===== src/rtl/wb_port_arbiter.sv =====
// Round-robin bridge from NPORTS 32-bit word requesters onto a 128-bit Wishbone classic master.
// Define WBARB_RETRY_EN to build rty_i retry handling; otherwise rty_i terminates like err_i.
module wb_port_arbiter #(
  parameter int NPORTS    = 2,
  parameter int MAX_RETRY = 3,
  parameter int TIMEOUT   = 255
) (
  input  logic                 clk,
  input  logic                 rst,
  input  logic [NPORTS-1:0]    req_valid,
  output logic [NPORTS-1:0]    req_ready,
  input  logic [NPORTS*30-1:0] req_addr,
  input  logic [NPORTS*32-1:0] req_wdata,
  input  logic [NPORTS-1:0]    req_we,
  output logic [NPORTS-1:0]    rsp_valid,
  output logic                 rsp_err,
  output logic [31:0]          rsp_data,
  output logic [31:0]          wb_adr_o,
  output logic [127:0]         wb_dat_o,
  input  logic [127:0]         wb_dat_i,
  output logic                 wb_we_o,
  output logic [15:0]          wb_sel_o,
  output logic                 wb_stb_o,
  output logic                 wb_cyc_o,
  input  logic                 wb_ack_i,
  input  logic                 wb_err_i,
  input  logic                 wb_rty_i
);
  localparam int GW = (NPORTS > 1) ? $clog2(NPORTS) : 1;

  typedef enum logic [1:0] {IDLE, BUS, RETRY, RESP} state_t;
  state_t state;

  logic [NPORTS-1:0][29:0] addr_a;
  logic [NPORTS-1:0][31:0] wdata_a;
  logic [3:0][31:0]        rd_lane;
  logic [GW-1:0]           last_grant, grant, gnt_q, idx;
  logic                    found;
  logic [1:0]              lane;
  logic [7:0]              tmo_cnt;
  logic                    tmo_hit, rty_go, fail;

  assign addr_a  = req_addr;
  assign wdata_a = req_wdata;
  assign rd_lane = wb_dat_i;
  assign tmo_hit = (tmo_cnt == 8'(TIMEOUT - 1));

`ifdef WBARB_RETRY_EN
  localparam int RW = (MAX_RETRY > 0) ? $clog2(MAX_RETRY + 1) : 1;
  logic [RW-1:0] rty_cnt;
  assign rty_go = wb_rty_i && !wb_err_i && (rty_cnt != RW'(MAX_RETRY));
`else
  assign rty_go = 1'b0;
`endif

  // err beats rty beats ack; the watchdog only fires on a cycle with no termination at all
  assign fail = wb_err_i | (wb_rty_i & ~rty_go) | (~wb_rty_i & ~wb_ack_i & tmo_hit);

  always_comb begin
    grant = last_grant;
    found = 1'b0;
    idx   = '0;
    for (int k = 1; k <= NPORTS; k++) begin
      idx = GW'((int'(last_grant) + k) % NPORTS);
      if (!found && req_valid[idx]) begin
        grant = idx;
        found = 1'b1;
      end
    end
    req_ready = '0;
    if (state == IDLE && found) req_ready[grant] = 1'b1;
  end

  always_ff @(posedge clk or negedge rst) begin
    if (!rst) begin
      state      <= IDLE;
      last_grant <= GW'(NPORTS - 1);
      gnt_q      <= '0;
      lane       <= '0;
      tmo_cnt    <= '0;
      rsp_valid  <= '0;
      rsp_err    <= 1'b0;
      rsp_data   <= '0;
      wb_adr_o   <= '0;
      wb_dat_o   <= '0;
      wb_we_o    <= 1'b0;
      wb_sel_o   <= '0;
      wb_stb_o   <= 1'b0;
      wb_cyc_o   <= 1'b0;
`ifdef WBARB_RETRY_EN
      rty_cnt    <= '0;
`endif
    end else begin
      case (state)
        IDLE: if (found) begin
          gnt_q    <= grant;
          lane     <= addr_a[grant][1:0];
          wb_adr_o <= {addr_a[grant][29:2], 4'h0};
          wb_sel_o <= 16'hF << {addr_a[grant][1:0], 2'b00};
          wb_dat_o <= {4{wdata_a[grant]}};
          wb_we_o  <= req_we[grant];
          wb_cyc_o <= 1'b1;
          wb_stb_o <= 1'b1;
          tmo_cnt  <= '0;
`ifdef WBARB_RETRY_EN
          rty_cnt  <= '0;
`endif
          state    <= BUS;
        end
        BUS: begin
          if (rty_go) begin
`ifdef WBARB_RETRY_EN
            rty_cnt <= rty_cnt + RW'(1);
`endif
            wb_cyc_o <= 1'b0;
            wb_stb_o <= 1'b0;
            state    <= RETRY;
          end else if (fail || wb_ack_i) begin
            wb_cyc_o         <= 1'b0;
            wb_stb_o         <= 1'b0;
            rsp_valid[gnt_q] <= 1'b1;
            rsp_err          <= fail;
            rsp_data         <= (fail || wb_we_o) ? 32'h0 : rd_lane[lane];
            state            <= RESP;
          end else begin
            tmo_cnt <= tmo_cnt + 8'd1;
          end
        end
`ifdef WBARB_RETRY_EN
        RETRY: begin
          tmo_cnt  <= '0;
          wb_cyc_o <= 1'b1;
          wb_stb_o <= 1'b1;
          state    <= BUS;
        end
`endif
        RESP: begin
          rsp_valid  <= '0;
          rsp_err    <= 1'b0;
          rsp_data   <= '0;
          last_grant <= gnt_q;
          state      <= IDLE;
        end
        default: state <= IDLE;
      endcase
    end
  end
endmodule


===== config.mk =====
export PLATFORM = asap7
export DESIGN_NAME = wb_port_arbiter
export DESIGN_NICKNAME = d
export VERILOG_FILES = /design/src/rtl/wb_port_arbiter.sv
export SDC_FILE = /design/constraint.sdc
export NUM_CORES = 1
export LEC_CHECK = 0
export ABC_CLOCK_PERIOD_IN_PS = 610
export BUFFER_PORTS_ARGS = -buffer_cell BUFx2_ASAP7_75t_R
export CORE_ASPECT_RATIO = 1.5
export CORE_MARGIN = 1
export CORE_UTILIZATION = 25
export CORNER = TC
export CTS_BUF_LIST = BUFx8_ASAP7_75t_R BUFx16f_ASAP7_75t_R
export DETAILED_ROUTE_END_ITERATION = 16
export GPL_ROUTABILITY_DRIVEN = 0
export PLACE_DENSITY = 0.51
export SLEW_MARGIN = 5
export SYNTH_ARGS = -nofsm -noshare
export SYNTH_HDL_FRONTEND = slang
export SYNTH_SLANG_ARGS = --single-unit

===== constraint.sdc =====
# times in ps, capacitances in fF
create_clock -name clk -period 610 [get_ports clk]
set_input_delay 61 -clock clk [delete_from_list [all_inputs] [get_ports clk]]
set_output_delay 61 -clock clk [all_outputs]
set_load 10 [all_outputs]

=== Word-level counts from Yosys, hierarchy flattened ===
Cells that the tools add are included.

* Output and inout bits: 216
* Flip-flop bits (word level): 223

* Muxes and demuxes: 37
* Add/sub/neg operators: 3
* Shift-type cells: 1
* Bitwise logic cells: 7
* Equality and inequality tests: 6
* Order comparisons: 7
* Reductions and logical operators: 15

{| class="wikitable"
|+ Operators by type and width
! operator !! number
|-
| $mux 32 || 5
|-
| $bmux 32 s2 || 1
|-
| $pmux 32 s2 || 1
|-
| $mux 30 || 2
|-
| $mux 8 || 2
|-
| $pmux 8 s2 || 1
|-
| $shl 4x4->16 const A || 1
|-
| $mux 1 || 15
|-
| $add 8x1->8 const B || 1
|-
| $eq 8x8->1 const B || 1
|-
| $lt 1x2->1 const B || 4
|-
| $mux 2 || 4
|-
| $pmux 2 s2 || 2
|-
| $ne 2x2->1 const B || 3
|-
| $reduce_and 2->1 || 3
|-
| $reduce_and 3->1 || 2
|-
| $logic_and 1x1->1 || 4
|-
| $pmux 1 s2 || 2
|-
| $reduce_bool 2->1 || 2
|-
| $lt 2x3->1 const B || 1
|-
| $add 1x1->1 const B || 2
|-
| $and 1x1->1 || 2
|-
| $demux 1 s1 || 2
|-
| $eq 2x1->1 const B || 1
|-
| other kinds (8) || 12
|}

=== Depth between registers and ports, before layout ===
Gate-level depths: netlist (run 1).

* Depth in word-level cells: 12
* Depth in mapped cells: 8

=== Worst setup path before layout (run 1) ===
No wires, ideal clock.

* Kind: register to register
* Start point: register tmo_cnt[1]
* End point: register rsp_data[23]
* Arrival time: 291.9 ps
* Clock period less this slack: 311.2 ps
* Path slack: 298.8 ps
* Cell stages (with the launch flop): 7
* Library setup time: 19.3 ps
* Path buffers: 1
* Cells stage by stage: DFFASRHQNx1 > OR4x1 > OR5x2 > NAND2x2 > BUFx6f > AND5x1 > AO21x2

* Cells in the longest elaborated chain, start to end: 7

{| class="wikitable"
|+ Ends and longest elaborated chain
! what !! RTL line !! RTL
|-
| start, declared || 40 || <nowiki>logic [7:0] tmo_cnt;</nowiki>
|-
| start signal, assigned || 126 || <nowiki>tmo_cnt <= tmo_cnt + 8'd1;</nowiki>
|-
| $eq 8x8->1 (*) || 46 || <nowiki>assign tmo_hit = (tmo_cnt == 8'(TIMEOUT - 1));</nowiki>
|-
| $and 1x1->1 (*) || 57 || <nowiki>assign fail = wb_err_i | (wb_rty_i & ~rty_go) | (~wb_rty_i & ~wb_ack_i & tmo_hit);</nowiki>
|-
| $or 1x1->1 (*) || 57 ||
|-
| $logic_or 1x1->1 || 123 || <nowiki>rsp_data <= (fail || wb_we_o) ? 32'h0 : rd_lane[lane];</nowiki>
|-
| $mux 32 || 123 ||
|-
| $mux 32 || 118 || <nowiki>end else if (fail || wb_ack_i) begin</nowiki>
|-
| $pmux 32 s2 || 94 || <nowiki>case (state)</nowiki>
|-
| end signal, assigned || 123 ||
|-
| end, declared || 17 || <nowiki>output logic [31:0] rsp_data,</nowiki>
|}

Mark *: on every way between the ends. The rest lies on a longest branch, timed or not. The select of a mux whose other input is x is not followed.
A chain may end at the register's enable or synchronous reset.

=== Final worst setup path (run 1) ===
* Start point: register lane[1]
* End point: register rsp_data[24]

* Cells in the longest elaborated chain, start to end: 5

{| class="wikitable"
|+ Ends and longest elaborated chain
! what !! RTL line !! RTL
|-
| start, declared || 39 || <nowiki>logic [1:0] lane;</nowiki>
|-
| start signal, assigned || 97 || <nowiki>lane <= addr_a[grant][1:0];</nowiki>
|-
| $bmux 32 s2 || 123 ||
|-
| $mux 32 (not written as such) || 123 ||
|-
| $mux 32 || 123 ||
|-
| $mux 32 || 118 ||
|-
| $pmux 32 s2 || 94 ||
|}

Every way passes these cells. The select of a mux whose other input is x is not followed.

==> results of run 1 <==
synth_stat cells:
master | n | area share
INVx1 | 177 | 0.074
TIELOx1 | 1 | 0.00042
AND2x2 | 36 | 0.030
AO32x1 | 1 | 0.0011
BUFx2 | 166 | 0.12
AO222x2 | 61 | 0.10
NOR2x1 | 7 | 0.0059
AOI21x1 | 5 | 0.0056
BUFx5 | 1 | 0.0011
AND3x1 | 3 | 0.0025
AND5x1 | 32 | 0.036
BUFx3 | 1 | 0.00084
OAI22x1 | 2 | 0.0028
AO21x2 | 29 | 0.028
OA211x2 | 35 | 0.039
OR4x2 | 2 | 0.0022
BUFx8 | 1 | 0.0017
NAND2x1 | 39 | 0.033
BUFx6f | 3 | 0.0042
XNOR2x2 | 1 | 0.0015
AND4x2 | 2 | 0.0022
OR4x1 | 1 | 0.00098
OR5x2 | 1 | 0.0013
DFFASRHQNx1 | 115 | 0.42
TIEHIx1 | 1 | 0.00042
AO221x1 | 1 | 0.0014
AOI22x1 | 1 | 0.0014
OR2x4 | 1 | 0.0011
AO21x1 | 43 | 0.036
OAI21x1 | 7 | 0.0078
AND4x1 | 1 | 0.00098
OR2x2 | 34 | 0.028
AO22x1 | 2 | 0.0025
OR3x1 | 4 | 0.0033
OA21x2 | 7 | 0.0068
NAND2x2 | 1 | 0.0014
final timing paths:
check	start	endpoint	slack [ps]
worst max-delay path	lane[1]	rsp_data[24]	200
worst min-delay path	rst	wb_dat_o[111]	-5
worst max register to register	lane[1]	rsp_data[24]	200
worst min register to register	wb_sel_o[14]	wb_sel_o[14]	57
max in group asynchronous	rst	wb_dat_o[121]	479
min in group clk	req_wdata[47]	wb_dat_o[111]	10
final cells by class:
cell class / instances / share of cell area
multi-input combinational: 359 / 0.280
timing repair buffer: 479 / 0.244
clock inverter: 15 / 0.00932
inverter: 177 / 0.0538
tap: 184 / 0.0373
clock buffer: 17 / 0.0369
sequential: 115 / 0.303
tie: 119 / 0.0362
sequential cells by signal (all words and copies together) (netlist names):
signal      flops
last_grant      1
wb_cyc_o        1
rsp_valid       2
gnt_q           1
lane            2
rsp_data       32
state           2
rsp_err         1
wb_dat_o       32
tmo_cnt         8
wb_adr_o       28
wb_sel_o        4
wb_we_o         1
cells by family after synthesis:
family | share of synthesized area
AO/OA/AOI/OAI | 0.235
XOR/XNOR | 0.00153
buffers and inverters | 0.197
flip-flops | 0.417
other | 0.000836
AND/OR/NAND/NOR | 0.149
per-layer routing:
| metal | track usage | share of wire |
|---|---|---|
| M7 | 0 | 0 |
| M6 | 0 | 0 |
| M5 | 0.0302 | 0.046 |
| M4 | 0.0574 | 0.18 |
| M3 | 0.133 | 0.41 |
| M2 | 0.165 | 0.36 |
stage by stage:
stage	hold slack, ps	util	total power, mW
final	-4.96	0.348	2.18
after global routing	1.09	0.348	2.25
after CTS	5.11	0.348	2.20
after detailed placement	58.0	0.332	1.87
after global placement	57.6	0.332	1.87
after floorplan	34.3	-	1.68
power by group through the flow:
stage / Sequential (mW) / Clock [mW] / Combinational [mW]
floorplan: 0.370 / 0 / 1.31
global placement: 0.387 / 0 / 1.48
detailed placement: 0.387 / 0 / 1.48
CTS: 0.383 / 0.326 / 1.49
global route: 0.388 / 0.334 / 1.52
finish: 0.382 / 0.320 / 1.47
==> flow_summary.rst, run 1 <==
.. list-table::
   :header-rows: 1

   * - Metric
     - Value
   * - Buffer cell driving the clock tree root
     - BUFx8
   * - Critical Path AT
     - 466 ps
   * - Violation count after the first detailed-routing iteration
     - 180
   * - Part of the Yosys area used for sequential elements
     - 0.417
   * - Count of hold buffers inserted by post-cts repair
     - 0
   * - Kind of cell adding the most delay to the critical path
     - buffers and inverters
   * - Worst Hold Margin
     - -4.96 ps
   * - Violated checks
     - negative hold slack
   * - Max Root-Sink Buffers
     - 2
   * - Area taken by flip-flops and latches
     - 43.6 um^2
   * - Avg Vias per Cell
     - 6.24
   * - Critical Path, Cell by Cell
     - BUFx6f -> INVx1 -> AO21x1 -> OR2x2 -> AND5x1 -> AO21x2
   * - Post-detailed-placement cell area
     - 137 um^2
   * - Final number of setup-violating endpoints
     - 0
   * - Global route overflow
     - 0
   * - Die outline width
     - 18.7 um
   * - Detailed placement HPWL
     - 2600 um
   * - Switching power share of the total
     - 0.558
   * - Startpoint type of the worst setup path
     - register
   * - M3 wirelength from detailed routing
     - about 1400 um
   * - Initial Util
     - 0.253
   * - Row count
     - 92
   * - Skew-Pair Late Insertion Delay
     - ~79 ps
   * - Most frequent standard cell in the layout excluding fill and tap cells
     - BUFx2
   * - Via count
     - 9139
   * - Status
     - finished with violations
   * - Switching component of the power
     - 1.21 mW
   * - Length of the first detailed-routing pass in iterations
     - 4
   * - Core outline area
     - 413 um^2
   * - Final setup margin
     - 200 ps
   * - Count of max-cap constraint violations
     - 0
   * - Fin. Hold Viols
     - 3
   * - Post-CTS setup repair buffer count
     - 0
   * - Fmax
     - 2.44 GHz
   * - Stages on the worst setup path
     - 6
   * - Mean post-synth cell area
     - 0.127 um^2
   * - Slew Limit Headroom
     - 0.212
   * - Sinks on Clock Net
     - 115
   * - TritonCTS clock tree
     - done
   * - Most frequent cells in the layout
     - 471 x BUFx2, 177 x INVx1, 115 x DFFASRHQNx1, 115 x TIEHIx1, 61 x AO222x2
   * - Global-route usage over all layers
     - 0.0773
   * - Largest net degree at the start of global routing
     - between 90 and 100
   * - Area used by multi-input combinational logic
     - 40.3 um^2
   * - Worst VDD drop
     - 6.51 mV
   * - M4 wire length
     - between 600 and 700 um
   * - Worst-case setup slack after placement
     - 198 ps
   * - Placed cells
     - between 1000 and 1500
   * - Minimum period implied by the final worst setup slack
     - slightly above 400 ps
   * - Depth of the most critical reg-to-reg path
     - 6
   * - IO buf count
     - 472
   * - Tightest Hold Check Type
     - input pin to asynchronous set/reset pin
   * - Wire length of the first global-routing pass
     - between 4000 and 5000 um
   * - ANT nets after route
     - 0
   * - P per Cell Area
     - 15100 nW/um^2
   * - Bufs and invs on worst path
     - 2
   * - Top-Level Pins
     - between 400 and 500
   * - CP Data Required Time
     - 666 ps
   * - Relative contribution of the clock network to total power
     - 0.147
   * - Number of cells produced by synthesis
     - ~830
   * - Nets
     - 1529
   * - Number of fillers in the final layout
     - 2101
   * - Reported leakage power
     - around 110 nW
   * - Total CTS buffers
     - 17
   * - Clk pin slew, worst setup/hold paths
     - approximately 12 ps
   * - CTS-repair resized insts
     - 0
   * - Synthesis-stage register bit count
     - around 120
   * - Share of the clock period used by the worst path after layout
     - 0.672
   * - Number of standard cells in the layout, taps in and fillers out
     - 1465
   * - # H-tree levels
     - 4
   * - Layout Cell Area excl Fill
     - ~140 um^2
   * - M2 layer wirelength in the final routing
     - 1210 um
   * - Slowest stage delay, CP
     - 144 ps
   * - Ratio of cells with drive above 1 in the final layout
     - 0.563
   * - Total Routed Length
     - 3340 um
   * - Critical Path Sink Type
     - register
   * - Distinct cell type count after synthesis
     - 36
   * - Internal Pwr Total
     - 0.963 mW
   * - Maximum fanout along the worst path
     - between 90 and 100
   * - Final antenna diode count
     - 0
   * - Synthesis-to-finish area growth
     - 37.6%
   * - Worst clock skew
     - roughly 6.6 ps
   * - Synth warn
     - 1
   * - Post-synthesis cell area
     - 105 um^2
   * - Remaining routing DRC violations
     - 0
   * - Setup tns final
     - 0 ps
   * - Die Outline Area
     - approximately 510 um^2
   * - Height of the chip
     - 27.1 um
   * - Worst setup path category
     - register to register
   * - Number of max-slew violations in the final report
     - 0
   * - Sequential share of power
     - 0.176
   * - Proportion of power drawn by combinational gates
     - 0.677
   * - Unrepaired setup endpoints after global routing
     - false
   * - Average wire per cell in the routed design
     - 2.28 um
   * - Via count of the first global-routing pass
     - 8451
   * - Critical path's slowest cell
     - INVx1
   * - Worst slew pin tran
     - 252 ps
No activity file was read; power rests on OpenSTA's default activity.
==> run 2: changes to the inputs <==
- ABC_CLOCK_PERIOD_IN_PS: 610 -> 330
- PLACE_DENSITY: 0.51 -> 0.53
- clock period: 610 -> 330 ps (I/O delays scaled with it)
==> flow_summary.rst, run 2 (synthesis results as in run 1) <==
.. list-table::
   :header-rows: 1

   * - Metric
     - Value
   * - Final number of setup-violating endpoints
     - 0
   * - Bufs and invs on worst path
     - 1
   * - Number of fillers in the final layout
     - 2100
   * - Largest registers ranked by flip-flop count
     - rsp_data x32, wb_dat_o x32, wb_adr_o x28
   * - Final setup margin
     - about 5.1 ps
   * - Worst VDD drop
     - roughly 13 mV
   * - Core outline area
     - 413 um^2
   * - Critical path's slowest cell
     - DFFASRHQNx1
   * - Stages on the worst setup path
     - 3
   * - Unrepaired setup endpoints after global routing
     - true
   * - Tightest Hold Check Type
     - input pin to register
   * - Internal Pwr Total
     - 1.97 mW
   * - CP Data Required Time
     - 297 ps
   * - Remaining routing DRC violations
     - 0
   * - Via count of the first global-routing pass
     - about 9900
   * - Relative contribution of the clock network to total power
     - 0.140
   * - Slew Limit Headroom
     - 0.504
   * - Avg Vias per Cell
     - between 5 and 6
   * - Skew-Pair Late Insertion Delay
     - 79 ps
   * - Worst Setup EP
     - req_ready[0]
   * - Proportion of power drawn by combinational gates
     - 0.700
   * - Startpoint of the most critical setup path
     - state[1]
   * - Worst slew pin tran
     - 159 ps
   * - Sequential share of power
     - 0.160
   * - Final design utilization
     - 0.399
   * - Top-Level Pins
     - around 480
   * - P per Cell Area
     - 25900 nW/um^2
   * - Die outline width
     - 18.7 um
   * - TritonCTS clock tree
     - done
   * - Final antenna diode count
     - 0
   * - Launch point of the worst reg-to-reg path
     - tmo_cnt[6]
   * - Fmax
     - 3.08 GHz
   * - Average wire per cell in the routed design
     - 2.08 um
   * - Startpoint type of the worst setup path
     - register
   * - Maximum fanout along the worst path
     - 15
   * - Minimum period implied by the final worst setup slack
     - ~320 ps
   * - Critical Path AT
     - between 200 and 300 ps
   * - Sinks on Clock Net
     - 115
   * - Ratio of cells with drive above 1 in the final layout
     - 0.639
   * - Via count
     - 10300
   * - Most frequent standard cell in the layout excluding fill and tap cells
     - BUFx2
   * - ANT nets after route
     - 0
   * - Top layer in use
     - M5
   * - # H-tree levels
     - 4
   * - Status
     - finished clean
   * - Hold path start
     - req_addr[6]
   * - Critical Path Sink Type
     - output port
   * - Global route overflow
     - 0
   * - Violation count after the first detailed-routing iteration
     - 224
   * - Height of the chip
     - 27.1 um
   * - Worst-case setup slack after placement
     - 17.6 ps
   * - Worst clock skew
     - between 6 and 7 ps
   * - Initial Util
     - 0.253
   * - Number of max-slew violations in the final report
     - 0
   * - M4 wire length
     - 572 um
   * - Global-route usage over all layers
     - 0.0836
   * - Total CTS buffers
     - 17
   * - Total Routed Length
     - 3610 um
   * - Nets
     - 1799
   * - Switching component of the power
     - roughly 2.3 mW
   * - M3 wirelength from detailed routing
     - 1610 um
   * - Switching power share of the total
     - 0.541
   * - Depth of the most critical reg-to-reg path
     - 6
   * - Worst R2R End
     - rsp_data[30]
   * - Reg-to-reg setup timing slack
     - 10 ps
   * - Synthesis-to-finish area growth
     - 57.8%
   * - Most frequent cells in the layout
     - 714 x BUFx2, 178 x INVx1, 115 x DFFASRHQNx1, 115 x TIEHIx1, 61 x AO222x2
   * - Reported leakage power
     - between 100 and 150 nW
   * - Share of the clock period used by the worst path after layout
     - 0.985
   * - Wire length of the first global-routing pass
     - 5330 um
   * - Count of max-cap constraint violations
     - 0
   * - Buffer cell driving the clock tree root
     - BUFx8
   * - IO buf count
     - 472
   * - Kind of cell adding the most delay to the critical path
     - flip-flops
   * - Worst setup path category
     - register to output port
   * - Largest net degree at the start of global routing
     - 81
   * - Row count
     - 92
   * - Die Outline Area
     - 506 um^2
   * - Fin. Hold Viols
     - 0
   * - Critical Path, Cell by Cell
     - AND2x2 -> OA211x2 -> BUFx4f
   * - Length of the first detailed-routing pass in iterations
     - 4
   * - Detailed placement HPWL
     - 2740 um
   * - M2 layer wirelength in the final routing
     - 1300 um
   * - Max Root-Sink Buffers
     - 2
   * - Clk pin slew, worst setup/hold paths
     - 13 ps
   * - Slowest stage delay, CP
     - 70 ps
==> run 2: changes by cell type in the layout (fill, tap and decap cells not counted), moves of 2 or more <==
cell          previous run  this run
BUFx6f                   2         7
INVx3                    3         1
CKINVDCx5p33             0         2
BUFx3                    6        26
BUFx2                  471       714
==> run 2: power groups by stage <==
| stage | clock network [mW] | logic (mW) | registers (mW) |
|---|---|---|---|
| after floorplan | 0 | 2.43 | 0.684 |
| after global placement | 0 | 2.81 | 0.691 |
| after detailed placement | 0 | 2.81 | 0.692 |
| after CTS | 0.609 | 3.00 | 0.686 |
| after global routing | 0.625 | 3.09 | 0.694 |
| final | 0.597 | 3.00 | 0.684 |
==> run 2: final cells by class <==
type	instances	area (um^2)	share of cell area
clock inverter	14	1.69	0.0102
tap	184	5.37	0.0325
timing repair buffer	749	55.7	0.337
sequential	115	43.6	0.264
clock buffer	18	5.48	0.0332
multi-input combinational	359	40.3	0.244
inverter	177	7.74	0.0469
tie	119	5.21	0.0315
==> run 2: worst min-delay path by stage <==
stage	slack, ps	end	cells past startpoint
5_1_grt	0.07	wb_adr_o[9]	3
2_1_floorplan	6	last_grant	0
3_3_place_gp	51	wb_adr_o[26]	1
6_report	4	wb_adr_o[8]	3
3_5_place_dp	53	wb_adr_o[26]	1
4_1_cts	0.004	wb_dat_o[109]	3
==> run 2: repair_timing <==
item / 4_1_cts / 5_1_grt
hold buffers: 241 / 4
setup buffers: 0 / 0
hold endpoints to repair: 97 / 4
cloned: 0 / 0
gates resized for setup: 3 / 1
setup endpoints to repair: 2 / 2
pin swaps: 1 / 0
==> run 2: stage by stage <==
| step | total power, mW | setup TNS (ps) | hold slack (ps) | instances | area, um^2 |
|---|---|---|---|---|---|
| after CTS | 4.30 | 0 | 0.00425 | 1731 | 165 |
| after detailed placement | 3.51 | 0 | 52.6 | 1458 | 140 |
| after global placement | 3.50 | 0 | 51.0 | 1458 | 140 |
| after global routing | 4.41 | -10.4 | 0.0734 | 1735 | 165 |
| final | 4.28 | 0 | 3.75 | 1735 | 165 |
| after floorplan | 3.11 | 0 | 6.33 | 942 | 110 |
==> run 2: per-layer routing <==
layer	global-route usage	up-vias
M7	0	-
M6	0	0
M5	0.0245	0
M4	0.0525	140
M3	0.160	820
M2	0.176	5346
M1	-	3981
==> run 2: tightest hold or removal path: cells and delay by family <==
kind	cells	cell delay (ps)
compound gates	1	28
buf+inv	2	33
